--- src/rtl/ball_pkg.sv ---
`default_nettype none
// ============================================================================
// Package     : ball_pkg
// Description : Shared constants and the state encoding for the ping-pong
//               ball controller (ball_ctrl and score_keeper).
// Revision    : 1.0 - initial release
// ============================================================================
package ball_pkg;

   localparam int c_pos_w    = 9;   // ball position width, matches the tick counter
   localparam int c_score_w  = 4;   // per-player score width
   localparam int c_step_w   = 3;   // wide enough to hold the maximum step
   localparam int c_max_step = 4;   // fastest ball speed in positions per tick

   // FSM state codes as seen on the state output
   typedef enum logic [2:0] {
      ST_IDLE  = 3'd0,
      ST_FLY_R = 3'd1,
      ST_FLY_L = 3'd2,
      ST_MISS  = 3'd3,
      ST_OVER  = 3'd4
   } state_e;

endpackage
`default_nettype wire

--- src/rtl/score_keeper.sv ---
`default_nettype none
// ============================================================================
// Module      : score_keeper
// Description : Two saturating score registers, the server flag and the
//               game-won compare. Scores and server clear together when a
//               finished game is restarted.
// Revision    : 1.0 - initial release
// ============================================================================
module score_keeper
   import ball_pkg::*;
#(
   parameter int WIN_SCORE = 11
)(
   input  logic                 clk,
   input  logic                 rst_n,
   input  logic                 award_l,
   input  logic                 award_r,
   input  logic                 toggle_srv,
   input  logic                 clear,
   output logic [c_score_w-1:0] score_l,
   output logic [c_score_w-1:0] score_r,
   output logic                 server,
   output logic                 win
);

   localparam logic [c_score_w-1:0] c_win = c_score_w'(WIN_SCORE);

   logic [c_score_w-1:0] score_l_q, score_l_d;
   logic [c_score_w-1:0] score_r_q, score_r_d;
   logic                 server_q,  server_d;

   // Next scores: clear has priority, otherwise saturating increments
   always_comb begin
      score_l_d = score_l_q;
      score_r_d = score_r_q;
      server_d  = server_q;
      if (clear) begin
         score_l_d = '0;
         score_r_d = '0;
         server_d  = 1'b0;
      end else begin
         if (award_l && (score_l_q < c_win)) score_l_d = score_l_q + c_score_w'(1);
         if (award_r && (score_r_q < c_win)) score_r_d = score_r_q + c_score_w'(1);
         if (toggle_srv)                     server_d  = ~server_q;
      end
   end

   // Score and server registers with synchronous active-low reset
   always_ff @(posedge clk) begin
      if (!rst_n) begin
         score_l_q <= '0;
         score_r_q <= '0;
         server_q  <= 1'b0;
      end else begin
         score_l_q <= score_l_d;
         score_r_q <= score_r_d;
         server_q  <= server_d;
      end
   end

   assign score_l = score_l_q;
   assign score_r = score_r_q;
   assign server  = server_q;
   assign win     = (score_l_q >= c_win) || (score_r_q >= c_win);

endmodule
`default_nettype wire

--- src/rtl/ball_ctrl.sv ---
`default_nettype none
// ============================================================================
// Module      : ball_ctrl
// Description : Ball trajectory and scoring FSM. Moves the ball one step per
//               movement tick, accepts paddle hits inside each end's hit
//               window, awards points on misses and ends the game at
//               WIN_SCORE.
// Options     : BALL_SPEEDUP_EN - step grows by one per accepted hit (max 4),
//               restarting at 1 on each serve. Undefined: constant step 1.
// Revision    : 1.0 - initial release
// ============================================================================
module ball_ctrl
   import ball_pkg::*;
#(
   parameter int POS_W     = c_pos_w,
   parameter int TABLE_LEN = 320,
   parameter int HIT_WIN   = 16,
   parameter int MISS_HOLD = 50,
   parameter int WIN_SCORE = 11
)(
   input  logic                 clk,
   input  logic                 rst_n,
   input  logic                 tick,
   input  logic                 serve,
   input  logic                 hit_l,
   input  logic                 hit_r,
   output logic [POS_W-1:0]     ball_pos,
   output logic                 ball_dir,
   output logic [2:0]           state,
   output logic [c_score_w-1:0] score_l,
   output logic [c_score_w-1:0] score_r,
   output logic                 miss_pulse,
   output logic                 game_over
);

   localparam int                  c_hold_w    = $clog2(MISS_HOLD + 1);
   localparam logic [POS_W-1:0]    c_last      = POS_W'(TABLE_LEN - 1);
   localparam logic [POS_W-1:0]    c_win_r     = POS_W'(TABLE_LEN - 1 - HIT_WIN);
   localparam logic [POS_W-1:0]    c_win_l     = POS_W'(HIT_WIN);
   localparam logic [c_hold_w-1:0] c_hold_last = c_hold_w'(MISS_HOLD - 1);

   state_e               state_q, state_d;
   logic [POS_W-1:0]     pos_q,   pos_d;
   logic                 dir_q,   dir_d;
   logic                 miss_q,  miss_d;
   logic                 over_q,  over_d;
   logic [c_hold_w-1:0]  hold_q,  hold_d;

   logic                 award_l, award_r, toggle_srv, clear_scores;
   logic                 server, win;
   logic                 hit_ok_r, hit_ok_l, launch;
   logic [c_step_w-1:0]  step;
   logic [POS_W:0]       pos_up;
   logic [POS_W-1:0]     pos_dn;

`ifdef BALL_SPEEDUP_EN
   logic [c_step_w-1:0]  step_q, step_d;
   localparam logic [c_step_w-1:0] c_step_max = c_step_w'(c_max_step);

   // Step restarts on every serve and grows on each accepted hit
   always_comb begin
      step_d = step_q;
      if (launch)
         step_d = c_step_w'(1);
      else if ((hit_ok_r || hit_ok_l) && (step_q < c_step_max))
         step_d = step_q + c_step_w'(1);
   end

   // Step register
   always_ff @(posedge clk) begin
      if (!rst_n) step_q <= c_step_w'(1);
      else        step_q <= step_d;
   end

   assign step = step_q;
`else
   assign step = c_step_w'(1);
`endif

   // Hits only count inside the window of the end the ball is heading to
   assign hit_ok_r = (state_q == ST_FLY_R) && hit_r && (pos_q >= c_win_r);
   assign hit_ok_l = (state_q == ST_FLY_L) && hit_l && (pos_q <= c_win_l);
   assign launch   = (state_q == ST_IDLE)  && serve;

   // Clamped candidate positions; the extra bit on pos_up catches overshoot
   assign pos_up = {1'b0, pos_q} + (POS_W+1)'(step);
   assign pos_dn = (pos_q <= POS_W'(step)) ? '0 : (pos_q - POS_W'(step));

   // Next-state, ball motion and score events
   always_comb begin
      state_d      = state_q;
      pos_d        = pos_q;
      dir_d        = dir_q;
      hold_d       = hold_q;
      miss_d       = 1'b0;
      award_l      = 1'b0;
      award_r      = 1'b0;
      toggle_srv   = 1'b0;
      clear_scores = 1'b0;
      case (state_q)
         ST_IDLE: begin
            pos_d = server ? c_last : '0;
            dir_d = server;
            if (launch) state_d = server ? ST_FLY_L : ST_FLY_R;
         end
         ST_FLY_R: begin
            if (hit_ok_r) begin
               state_d = ST_FLY_L;
               dir_d   = 1'b1;
            end else if (tick) begin
               if (pos_q == c_last) begin
                  state_d = ST_MISS;
                  award_l = 1'b1;
                  miss_d  = 1'b1;
                  hold_d  = '0;
               end else begin
                  pos_d = (pos_up > {1'b0, c_last}) ? c_last : pos_up[POS_W-1:0];
               end
            end
         end
         ST_FLY_L: begin
            if (hit_ok_l) begin
               state_d = ST_FLY_R;
               dir_d   = 1'b0;
            end else if (tick) begin
               if (pos_q == '0) begin
                  state_d = ST_MISS;
                  award_r = 1'b1;
                  miss_d  = 1'b1;
                  hold_d  = '0;
               end else begin
                  pos_d = pos_dn;
               end
            end
         end
         ST_MISS: begin
            if (tick) begin
               if (hold_q == c_hold_last) begin
                  hold_d = '0;
                  if (win) begin
                     state_d = ST_OVER;
                  end else begin
                     // Server flips; park the ball at the new server's end now
                     state_d    = ST_IDLE;
                     toggle_srv = 1'b1;
                     pos_d      = server ? '0 : c_last;
                     dir_d      = ~server;
                  end
               end else begin
                  hold_d = hold_q + c_hold_w'(1);
               end
            end
         end
         ST_OVER: begin
            if (serve) begin
               clear_scores = 1'b1;
               state_d      = ST_IDLE;
               pos_d        = '0;
               dir_d        = 1'b0;
            end
         end
         default: state_d = ST_IDLE;
      endcase
      over_d = (state_d == ST_OVER);
   end

   // State and output registers
   always_ff @(posedge clk) begin
      if (!rst_n) begin
         state_q <= ST_IDLE;
         pos_q   <= '0;
         dir_q   <= 1'b0;
         miss_q  <= 1'b0;
         over_q  <= 1'b0;
         hold_q  <= '0;
      end else begin
         state_q <= state_d;
         pos_q   <= pos_d;
         dir_q   <= dir_d;
         miss_q  <= miss_d;
         over_q  <= over_d;
         hold_q  <= hold_d;
      end
   end

   score_keeper #(
      .WIN_SCORE (WIN_SCORE)
   ) u_score_keeper (
      .clk        (clk),
      .rst_n      (rst_n),
      .award_l    (award_l),
      .award_r    (award_r),
      .toggle_srv (toggle_srv),
      .clear      (clear_scores),
      .score_l    (score_l),
      .score_r    (score_r),
      .server     (server),
      .win        (win)
   );

   assign ball_pos   = pos_q;
   assign ball_dir   = dir_q;
   assign state      = state_q;
   assign miss_pulse = miss_q;
   assign game_over  = over_q;

endmodule
`default_nettype wire
--- config.mk ---
export PLATFORM = ihp-sg13g2
export DESIGN_NAME = ball_ctrl
export DESIGN_NICKNAME = d
export VERILOG_FILES = /design/src/rtl/ball_pkg.sv /design/src/rtl/score_keeper.sv /design/src/rtl/ball_ctrl.sv
export SDC_FILE = /design/constraint.sdc
export NUM_CORES = 1
export LEC_CHECK = 0
export BUFFER_PORTS_ARGS = -buffer_cell sg13g2_buf_4
export CORE_MARGIN = 18
export CORE_UTILIZATION = 50
export DETAILED_ROUTE_END_ITERATION = 7
export PLACE_DENSITY = 0.73
export SLEW_MARGIN = 20
export SYNTH_ARGS = -nofsm -noshare
export SYNTH_HDL_FRONTEND = slang
export SYNTH_SLANG_ARGS = --single-unit
--- constraint.sdc ---
create_clock -name clk -period 1.6 [get_ports clk]
set_clock_uncertainty 0.1 [all_clocks]
set_input_delay 0.16 -clock clk [delete_from_list [all_inputs] [get_ports clk]]
set_output_delay 0.16 -clock clk [all_outputs]
set_load 0.03 [all_outputs]
# After elaboration in Yosys (flattened, before gate mapping)
# Index checks and enable logic that the tools add are counted.
op_classes:
  n_eq_ne: 21
  bitwise_logic: 2
  magnitude_cmp: 8
  addsub: 5
  n_mux: 59
  reduce_logical: 16
op_table:
  columns: ["op", "count"]
  rows:
  - ["$mux W9", 14]
  - ["$mux W6", 8]
  - ["$pmux W9 S5", 1]
  - ["$mux W3", 11]
  - ["$ne A2 B2 Y1 const B", 12]
  - ["$mux W1", 20]
  - ["$pmux W6 S3", 1]
  - ["$pmux W3 S5", 1]
  - ["$reduce_and A11 Y1", 1]
  - ["$add A9 B1 Y10 const B", 1]
  - ["$gt A10 B9 Y1 const B", 1]
  - ["$eq A9 B9 Y1 const B", 1]
  - ["$ge A9 B9 Y1 const B", 1]
  - ["$le A9 B1 Y1 const B", 1]
  - ["$le A9 B5 Y1 const B", 1]
  - ["$logic_not A9 Y1", 1]
  - ["$sub A9 B1 Y9 const B", 1]
  - ["$add A4 B1 Y4 const B", 2]
  - ["$ge A4 B4 Y1 const B", 2]
  - ["$lt A4 B4 Y1 const B", 2]
  - ["$reduce_and A8 Y1", 1]
  - ["$logic_and A1 B1 Y1", 7]
  - ["$reduce_and A7 Y1", 1]
  - ["$add A6 B1 Y6 const B", 1]
  - ["14 further kinds", 18]
totals:
  in_bits: 6
  ff_bits: 30
  word_cells: 120
  out_inout_bits: 23

# Logic depth before layout (Yosys ltp)
# Gate-level depths: netlist of run 1.
depth:
  ltp_word: 7
  mapped_depth: 8
  ltp_nobuf: 6

# Modules after synthesis
# Synthesis of run 1 repeated with hierarchy kept, for this count alone.
unflattened:
  cells_unflattened: 298
  hier_area_um2: 3994.9
modules_own_cells:
  columns: ["mod", "seq_area_each_um2", "instances", "cells_each", "area_per_inst_um2"]
  rows:
  - ["ball_ctrl", 979.8, 1, 248, 3183.9]
  - ["score_keeper", 440.9, 1, 50, 811.0]

# Worst setup path after synthesis of run 1
# Ideal clock, no wire load.
synth_timing:
  path_kind: "register -> register"
  startpoint: "reg pos_q[6], in the netlist ball_pos[6]"
  endpoint: "reg pos_q[7], in the netlist ball_pos[7]"
  path_stages_with_launch: 9
  slack_ns: 0.138
  arrival_ns: 1.236
  n_path_buf: 2
  required_time_ns: 1.374
  synth_period_minus_slack_ns: 1.462
  setup_time_ns: 0.126
  cell_sequence: "dfrbpq_1 > buf_16 > or4_1 > or4_1 > buf_4 > and2_1 > a221oi_1 > nand3b_1 > a21oi_1"
synth_via:
  elab_chain_cells: 7
  word_cells_on_any_way: 24
  classes_between: "2 x add/sub; 4 x order compare; 5 x eq/ne; 9 x mux; 4 x reduce/logical"
synth_rtl:
  columns: ["item", "line", "source"]
  rows:
  - ["start, declared", "ball_ctrl.sv:43", "logic [POS_W-1:0] pos_q, pos_d;"]
  - ["start signal, assigned", "ball_ctrl.sv:178", "pos_q <= pos_d;"]
  - ["$add A9 B1 Y10", "ball_ctrl.sv:86", "assign pos_up = {1'b0, pos_q} + (POS_W+1)'(step);"]
  - ["$gt A10 B9 Y1", "ball_ctrl.sv:117", "pos_d = (pos_up > {1'b0, c_last}) ? c_last : pos_up[POS_W-1:0];"]
  - ["$mux W9", "ball_ctrl.sv:117", null]
  - ["$mux W9", "ball_ctrl.sv:111", "if (pos_q == c_last) begin"]
  - ["$mux W9", "ball_ctrl.sv:110", "end else if (tick) begin"]
  - ["$mux W9", "ball_ctrl.sv:107", "if (hit_ok_r) begin"]
  - ["$pmux W9 S5", "ball_ctrl.sv:100", "case (state_q)"]
# Parallel ways exist; a longest one is shown, timed or not. The select of a mux whose other input is x is not followed.
# A chain may end at the register's enable or synchronous reset.

# Final worst setup path of run 1
layout_timing:
  startpoint: "reg hold_q[0]"
  endpoint: "reg pos_q[4], in the netlist ball_pos[4]"
layout_via:
  elab_chain_cells: 3
layout_rtl:
  columns: ["item", "line", "source"]
  rows:
  - ["start, declared", "ball_ctrl.sv:47", "logic [c_hold_w-1:0] hold_q, hold_d;"]
  - ["start signal, assigned", "ball_ctrl.sv:182", "hold_q <= hold_d;"]
  - ["$eq A6 B6 Y1", "ball_ctrl.sv:138", "if (hold_q == c_hold_last) begin"]
  - ["$ne A2 B2 Y1 (no line)", null, null]
  - ["$reduce_and A11 Y1 (no line)", null, null]
# No other way between the ends.

==> results by group, run 1 <==
GRT
  – Gr usage total: 0.0779
  – Pin count of the biggest net entering global routing: 9
  – Grt total ovfl: 0
  – Initial antenna violation count: 0
  – Vias in the first global route: approximately 2,400
  – First-pass GRT wire length: 14,200 µm

STA
  – Slew Limit Fails: 0
  – Slew headroom: 0.901
  – Worst-Margin Slew: 0.248 ns
  – Final Hold Violating Endpoints: 0
  – Post-layout min period: roughly 1.5 ns
  – Setup TNS: 0 ns
  – Fin crit share: 0.959
  – Worst setup slack after layout: 0.0660 ns
  – Pins over their fanout limit: 0
  – Fmax achieved: 0.652 GHz
  – # setup viols final: 0

Cells and area
  – Fin nets: 398
  – Antenna Cells: 0
  – Area grow syn2layout: 18.1%
  – Area of the multi-input gates: 2400 µm²
  – Share of layout cells above drive strength 1: 0.132
  – Fillers: about 490
  – Register area: 1430 µm²

Drt
  – WL Metal2: 4540 µm
  – Post-DR vias/cell: 6.37
  – Metal4 routed wirelength: 588 µm
  – Post-Route WL: 8830 µm
  – First DRT Iteration DRCs: just over 200
  – Per-cell routed wire length: ~22 µm
  – Antenna-violating nets left: 0
  – DRC viols: 0
  – Metal3 routed WL: ~3700 µm
  – Via count: 2,504
  – Drt first pass iters: 4

Yosys
  – Avg Cell Area, Syn: approximately 14 µm²
  – Post-synth top area share: 0.336
  – Most common flop cell mapped by yosys: dfrbpq_1
  – Synth warnings: 1
  – Post-Syn Instances: 304
  – Flops & latches, synth: 29
  – Post-synthesis sequential area ratio: 0.336
  – Synth cell types: 33
  – Area of the mapped netlist: roughly 4200 µm²
  – Post-synth top area cell: dfrbpq_1
  – Synth area leaders: dfrbpq_1, a21oi_1, o21ai_1

Placement
  – Placer Congestion: between 0.4 and 0.5
  – Hpwl dp: 6930 µm
  – IO buf count: 28
  – Dpl ws: between 0.1 and 0.15 ns

Floorplanning
  – Die Ht: 128 µm
  – Num rows: 24
  – I/O Pins: 29
  – Initial core utilization: 0.509
  – Die X: about 130 µm
  – Well Taps: 0
  – Die ar.: 16,400 µm²
  – Core Area: 8320 µm²

Setup path
  – Crit start category: flop
  – Critical Path RT: 1.61 ns
  – Crit path kind: reg2reg
  – CP arrival: between 1.5 and 2 ns
  – Crit end category: flop
  – Register-to-Register Setup Slack: 0.07 ns
  – Worst-path maximum fanout: 8
  – RR Endpoint: ball_pos[4]
  – Worst Reg-to-Reg Cells: 7
  – Reg-to-Reg Start: hold_q[0]

Min path
  – Hold WC Path Type: in2reg
  – Hold Path Depth: 5
  – Hold Path Sink: hold_q[0]
  – Min-Delay Startpoint: tick

Power and ir drop
  – Leak: between 200 and 250 nW
  – Pwr dens: 322 nW/µm²
  – VDD IR max: 2.59 mV

CTS
  – Worst skew pair latency: around 0.23 ns
  – CTS tree: done
  – Clock Tree Buf Depth: 2
  – H-tree depth: 3
  – Clock transition at path regs: ~0.050 ns
  – CTS Buf Count: 9
  – Clk root buf: buf_4
  – Sink Count: 29

Run status
  – Status: complete, no violations

Run
  – Maxcap violations: 0
-- critical path, stage by stage (launching register included) --
cell and delay, ns:
dfrbpq_1 0.23, nor2b_1 0.17, and3_1 0.18, a21o_1 0.13, nand3_1 0.09, buf_1 0.16, nor4_1 0.23, a21o_1 0.12
-- cell families after synthesis --
family                    count (synthesis)  synth area share
buffers and inverters                    37            0.0965
xor gates and xnor gates                  4            0.0137
other                                     1           0.00172
DFF                                      29             0.336
muxes                                     4            0.0172
and+or+nand+nor                         153             0.356
AOI/OAI and AO/OA                        76             0.179
-- state kept, by name, indices dropped and copies added, names as in the netlist --
signal / count
u_score_keeper.server: 1
ball_pos: 9
ball_dir: 1
u_score_keeper.score_r: 4
u_score_keeper.score_l: 4
miss_pulse: 1
hold_q: 6
game_over: 1
state: 2
-- area by class of cell --
type	instances	share of cell area
Timing Repair Buffer	71	0.147
Sequential cell	29	0.286
Tie cell	29	0.0421
Inverter	15	0.0163
Clock inverter	3	0.00327
Clock buffer	9	0.0262
Multi-Input combinational cell	237	0.480
-- layer usage --
layer,vias up,part of all wire,global-route usage
Metal5,-,0.00034,0
Metal3,107,0.42,0.117
Metal4,2,0.067,0.00353
Metal2,1113,0.51,0.202
Metal1,1282,-,-
-- power breakdown --
group,switching (mW),internal [mW]
registers,0.0102,0.995
logic,0.113,0.0736
clock network,0.205,0.211
total,0.328,1.28
-- stage by stage --
stage	area [µm²]	util	hold WS (ns)	power, mW	instances
after detailed placement	4800	0.577	0.217	1.19	376
final	5000	0.601	0.104	1.61	393
after global routing	5000	0.601	0.107	1.67	393
after floorplan	4430	-	0.145	1.14	332
after CTS	4940	0.594	0.00241	1.61	388
after global placement	4800	0.577	0.216	1.19	376
-- Yosys cell counts (all sizes together) (6+ instances only) --
library cell	n
a21o	6
a21oi	29
a221oi	6
a22oi	7
and2	9
buf	22
dfrbpq	29
inv	15
nand2	21
nand2b	7
nand3	18
nand3b	8
nand4	13
nor2	22
nor2b	7
nor3	23
nor4	9
o21ai	28
-- layout by cell type, fill, tap and decap left out, drive strengths merged --
| cell type | synthesis | layout |
|---|---|---|
| a21o | 6 | 6 |
| a21oi | 29 | 29 |
| a221oi | 6 | 6 |
| a22oi | 7 | 7 |
| and2 | 9 | 9 |
| and3 | 5 | 5 |
| and4 | 5 | 5 |
| buf | 22 | 79 |
| dfrbpq | 29 | 29 |
| dlygate4sd3 | 0 | 1 |
| inv | 15 | 18 |
| mux2 | 4 | 4 |
| nand2 | 21 | 21 |
| nand2b | 7 | 7 |
| nand3 | 18 | 18 |
| nand3b | 8 | 8 |
| nand4 | 13 | 13 |
| nor2 | 22 | 22 |
| nor2b | 7 | 7 |
| nor3 | 23 | 23 |
| nor4 | 9 | 9 |
| o21ai | 28 | 28 |
| or2 | 2 | 2 |
| or4 | 4 | 4 |
| tiehi | 1 | 29 |
| xnor2 | 4 | 4 |
-- how the worst max path moves through the flow --
| stage | from | endpoint |
|---|---|---|
| 6_report | hold_q[0] | ball_pos[4] |
| 5_1_grt | hold_q[0] | ball_pos[4] |
| 4_1_cts | ball_pos[3] | hold_q[2] |
| 3_5_place_dp | ball_pos[3] | hold_q[2] |
| 3_3_place_gp | ball_pos[3] | hold_q[2] |
| 2_1_floorplan | ball_pos[6] | ball_pos[7] |
-- repair_timing --
item	4_1_cts	5_1_grt
endpoints found under the hold margin	0	1
resized for setup	0	4
setup buffers	0	4
hold buffers	0	1
setup endpoints to repair	0	16
Note: power is estimated with default switching activity, not from simulation.
==> inputs of run 2 (changes only) <==
- CORE_UTILIZATION: 50 -> 41
- PLACE_DENSITY: 0.73 -> 0.62
==> run 2 against run 1 <==
Effect of this change:
- first-iteration DRC count down 10%
- routed wire length grew 6.5%
- register-to-register slack improved by 0.05 ns
- via count increased by 4.3%
- global-route usage down 0.87 points
- core utilization is 8.2 points lower
- final cell count up 5.9%
- critical path depth up 1
- maximum frequency rose by 3.6%
- sequential share of layout area fell by 0.89 points
- highest routed layer unchanged
- sequential power hardly changed
==> results by group, run 2 (synthesis results as in run 1) <==
CTS
  – CTS tree: done
  – Clock transition at path regs: 0.04 ns
  – Clock Tree Buf Depth: 2
  – CTS Buf Count: 9
  – Sink Count: 29
  – Worst skew pair latency: around 0.22 ns
  – Clk root buf: buf_4
  – Hold_buf cts: 0
  – H-tree depth: 3

Drt
  – Post-Route WL: 9400 µm
  – Drt first pass iters: 4
  – Per-cell routed wire length: 22.6 µm
  – Antenna-violating nets left: 0
  – First DRT Iteration DRCs: approximately 180
  – Post-DR vias/cell: ~6.3
  – DRC viols: 0
  – Via count: about 2,600

Cells and area
  – Design area: 5160 µm²
  – Share of layout cells above drive strength 1: 0.130
  – Commonest non-fill, non-tap cell in the layout: buf_1
  – Antenna Cells: 0
  – Fillers: 618
  – Max FFs per register: 9
  – Fin nets: 421
  – Area grow syn2layout: 22.0%
  – Commonest cells after routing, fill and taps aside: buf_1, buf_4, a21oi_1, tiehi, o21ai_1

GRT
  – Grt total ovfl: 0
  – Initial antenna violation count: 0
  – Gr usage total: 0.0692
  – Metal4 global-route usage: 0
  – Vias in the first global route: 2,476
  – Pin count of the biggest net entering global routing: 9
  – Metal3 Usage GRT: 0.106
  – GR Layer Usage Metal2: 0.180
  – First-pass GRT wire length: 15,200 µm
  – Busiest grt layer: Metal2

Setup path
  – Worst-path maximum fanout: 6
  – Critical Path RT: 1.59 ns
  – Slowest cell on crit path: dfrbpq_2
  – Register-to-Register Setup Slack: 0.12 ns
  – CP arrival: ~1.5 ns
  – Critical path origin: ball_pos[1]
  – CP peak stage delay: ~0.21 ns
  – Crit end category: flop
  – Worst Reg-to-Reg Cells: 8
  – Crit path kind: reg2reg
  – Crit start category: flop
  – Critical path, cell by cell: buf_1, and4_1, nand2_2, o21ai_1, nand3_1, buf_1, o21ai_1, a21oi_1
  – Reg-to-Reg Start: ball_pos[1]
  – RR Endpoint: hold_q[1]
  – Last element of the critical path: hold_q[1]

Placement
  – Placed Instance Area: 4900 µm²
  – Hpwl dp: 7410 µm
  – IO buf count: 28
  – Placer Congestion: 0.472

Floorplanning
  – Num rows: 26
  – Die ar.: 18,900 µm²
  – Initial core utilization: 0.425
  – Well Taps: 0
  – Die X: 138 µm
  – Core Area: 9950 µm²
  – I/O Pins: 29
  – Die Ht: 138 µm

Power and ir drop
  – VDD IR max: roughly 2.6 mV
  – Pwr dens: 311 nW/µm²
  – Pwr Total: 1.60 mW
  – Leak: 318 nW

STA
  – Post-layout min period: 1.48 ns
  – Unrepaired setup endpoints after global routing: yes
  – Final Hold Violating Endpoints: 0
  – Slew headroom: 0.891
  – Worst-Margin Slew: 0.274 ns
  – Fin crit share: 0.925
  – Pins over their fanout limit: 0
  – Slew Limit Fails: 0
  – # setup viols final: 0
  – Fmax achieved: 0.675 GHz

Run
  – Maxcap violations: 0

Run status
  – Status: complete, no violations

Min path
  – Hold WC Path Type: in2reg
[run 2: changes by cell type in the layout (fill, tap and decap cells not counted), sizes merged]
cell	delta
buf	+24
dlygate4sd3	-1
[run 2: timing repair]
action,in CTS,in global routing
gates resized for setup,0,6
endpoints found under the setup margin,0,18
setup buffers,0,13
[run 2: how the worst min path moves through the flow]
stage / startpoint / endpoint / slack [ns] / cells past startpoint
after global placement: hold_q[5] / hold_q[5] / 0.21 / 2
final: rst_n / game_over / 0.03 / 3
after floorplan: rst_n / game_over / 0.14 / 2
after CTS: rst_n / game_over / 0.02 / 3
after detailed placement: hold_q[3] / hold_q[3] / 0.22 / 2
after global routing: rst_n / game_over / 0.02 / 3
[run 2: power breakdown]
part | switching [mW] | internal, mW
sequential | 0.00882 | 0.995
clock | 0.194 | 0.211
combinational | 0.118 | 0.0774
total | 0.321 | 1.28
[run 2: per-layer routing]
| metal | routed length, µm | up-vias |
|---|---|---|
| Metal1 | - | 1324 |
| Metal2 | 4780 | 1175 |
| Metal3 | 4110 | 110 |
| Metal4 | 514 | 2 |
| Metal5 | 5 | - |
[run 2: final cells by class]
cell class,count,area (µm²),area share
Inverter,15,81.6,0.0158
Clock inverter,3,16.3,0.00316
Clock buffer,9,131,0.0253
Timing Repair Buffer,94,898,0.174
Tie cell,29,210,0.0408
Multi-Input combinational cell,237,2400,0.464
Sequential cell,29,1430,0.277
[run 2: metrics by stage]
step	setup slack [ns]	TNS, ns	instances	hold slack (ns)	utilization
finish	0.119	0	416	0.0275	0.519
global route	-0.0154	-0.0223	416	0.0239	0.519
CTS	0.0803	0	403	0.0206	0.507
detailed placement	0.103	0	391	0.223	0.493
global placement	0.111	0	391	0.212	0.493
floorplan	0.138	0	332	0.145	-
[run 2: worst max-delay path: cells and delay by family, from the launching register on]
kind / cells / cell delay [ns]
buffers and inverters: 2 / 0.24
AOI/OAI and AO/OA: 3 / 0.37
and+or+nand+nor: 3 / 0.43
DFF: 1 / 0.21
==> inputs of run 3 (changes only) <==
- BUFFER_PORTS_ARGS: -buffer_cell sg13g2_buf_4 -> -buffer_cell sg13g2_buf_2
==> run 3 against run 2 <==
Effect of this change:
- core utilization down 2.6 points
- non-clock buffer count down 14
- global-route usage up 0.068 points
- design area down 4.9%
- maximum frequency down 1.4%
- largest cell class unchanged
==> results by group, run 3 (synthesis results as in run 1) <==
Run status
  – Status: complete, no violations

GRT
  – Gr usage total: 0.0698
  – Pin count of the biggest net entering global routing: 9
  – Initial antenna violation count: 0
  – Vias in the first global route: 2,428
  – Grt total ovfl: 0
  – First-pass GRT wire length: between 15,000 and 20,000 µm

Floorplanning
  – Die Ht: 138 µm
  – Die ar.: 18,900 µm²
  – Num rows: 26
  – I/O Pins: 29
  – Die X: ~140 µm
  – Core Area: ~10000 µm²
  – Initial core utilization: 0.425
  – Well Taps: 0

CTS
  – Clock transition at path regs: 0.04 ns
  – Sink Count: 29
  – Worst skew pair latency: 0.23 ns
  – CTS Buf Count: 9
  – Clk root buf: buf_4
  – Clock Tree Buf Depth: 2
  – H-tree depth: 3
  – CTS tree: done

Drt
  – First DRT Iteration DRCs: 206
  – Drt first pass iters: 4
  – Post-DR vias/cell: 6.23
  – Via count: 2,504
  – Per-cell routed wire length: 23.3 µm
  – DRC viols: 0
  – Post-Route WL: roughly 9400 µm
  – Antenna-violating nets left: 0

Placement
  – Cells after DPL: ~390
  – Placer Congestion: 0.470
  – Placed Instance Area: 4700 µm²
  – Dpl ws: about 0.083 ns
  – Hpwl dp: around 7300 µm
  – IO buf count: 28

STA
  – Pins over their fanout limit: 0
  – Fmax achieved: about 0.67 GHz
  – Fin crit share: 0.938
  – Unrepaired setup endpoints after global routing: no
  – # setup viols final: 0
  – Final Hold Violating Endpoints: 0
  – Worst setup slack after layout: about 0.1 ns
  – Slew Limit Fails: 0
  – Post-layout min period: 1.50 ns
  – Slew headroom: 0.909
  – Setup TNS: 0 ns
  – Worst-Margin Slew: 0.228 ns

Setup path
  – CP peak stage delay: 0.26 ns
  – CP arrival: roughly 1.5 ns
  – Last element of the critical path: ball_pos[3]
  – RR Endpoint: ball_pos[3]
  – Most used cell, CP: buf_1
  – Slowest cell on crit path: dfrbpq_1
  – Critical path origin: state[0]
  – Crit start category: flop
  – Crit path kind: reg2reg
  – Critical path depth: 7
  – Delay-heaviest family, CP: simple AND/OR/NAND/NOR gates
  – Buffer and inverter count on the worst path: 2
  – Critical Path RT: 1.61 ns
  – Reg-to-Reg Start: state[0]
  – Register-to-Register Setup Slack: approximately 0.099 ns
  – Worst-path maximum fanout: 8
  – Crit end category: flop
  – Worst Reg-to-Reg Cells: 7
  – Critical path, cell by cell: buf_1, nor3_2, a21oi_1, nand3_1, buf_1, nor4_1, nor3_1

Cells and area
  – Area of the multi-input gates: between 2000 and 2500 µm²
  – Share of layout cells above drive strength 1: 0.129
  – Final Util: 0.493
  – Commonest non-fill, non-tap cell in the layout: buf_1
  – Layout Cells excl Fill: 402
  – Antenna Cells: 0
  – Commonest cells after routing, fill and taps aside: buf_1, buf_2, tiehi
  – Register area: 1420 µm²
  – Design area: 4910 µm²
  – Max FFs per register: 9
  – Fin nets: 407
  – Fillers: 634
  – Area grow syn2layout: 16.0%

Run
  – Maxcap violations: 0

Power and ir drop
  – Pwr dens: 325 nW/µm²
  – VDD IR max: 3.70 mV
  – Leak: 327 nW

Min path
  – Min-Delay Startpoint: rst_n
  – Hold WC Path Type: in2reg
## run 3: changes by cell type in the layout (fill, tap and decap cells not counted), sizes merged
cell and delta:
buf -14
## run 3: how the worst min path moves through the flow
| stage | endpoint | slack (ns) | cells past startpoint |
|---|---|---|---|
| final | game_over | 0.07 | 3 |
| after global routing | game_over | 0.05 | 3 |
| after CTS | game_over | 0.05 | 3 |
| after detailed placement | hold_q[5] | 0.22 | 2 |
| after global placement | hold_q[5] | 0.21 | 2 |
| after floorplan | game_over | 0.14 | 2 |
## run 3: cell type report
cell class,instances,area share
tie,29,0.0429
clock inverter,3,0.00333
sequential,29,0.290
inverter,15,0.0166
timing repair buffer,80,0.131
multi-input combinational,237,0.489
clock buffer,9,0.0266
## run 3: power by group
part | switching [mW] | total, mW | internal [mW]
sequential | 0.0111 | 1.00 | 0.994
combinational | 0.115 | 0.181 | 0.0661
clock | 0.199 | 0.411 | 0.211
## run 3: what timing repair did
| item | in CTS | in global routing |
|---|---|---|
| resized for setup | 0 | 3 |
| endpoints found under the hold margin | 0 | 0 |
| setup buffers | 0 | 5 |
| endpoints found under the setup margin | 0 | 19 |
| hold buffers | 0 | 0 |
## run 3: through the flow
stage                     total power [mW]  hold slack (ns)
after floorplan                       1.14            0.145
after global placement                1.19            0.211
after detailed placement              1.19            0.218
after CTS                             1.60           0.0516
after global routing                  1.67           0.0473
final                                 1.60           0.0669
## run 3: worst reg2reg max path, stage by stage, from the launching register on
cell and delay, ns:
dfrbpq_1 0.26, buf_1 0.21, nor3_2 0.11, a21oi_1 0.10
nand3_1 0.18, buf_1 0.16, nor4_1 0.19, nor3_1 0.07
## run 3: routing by layer
metal	GRT usage	up-vias	part of all wire	routed length, µm
Metal5	0	-	0.0061	57
Metal4	0.000734	5	0.056	523
Metal3	0.109	88	0.44	4170
Metal2	0.178	1121	0.49	4620
Metal1	-	1290	-	-
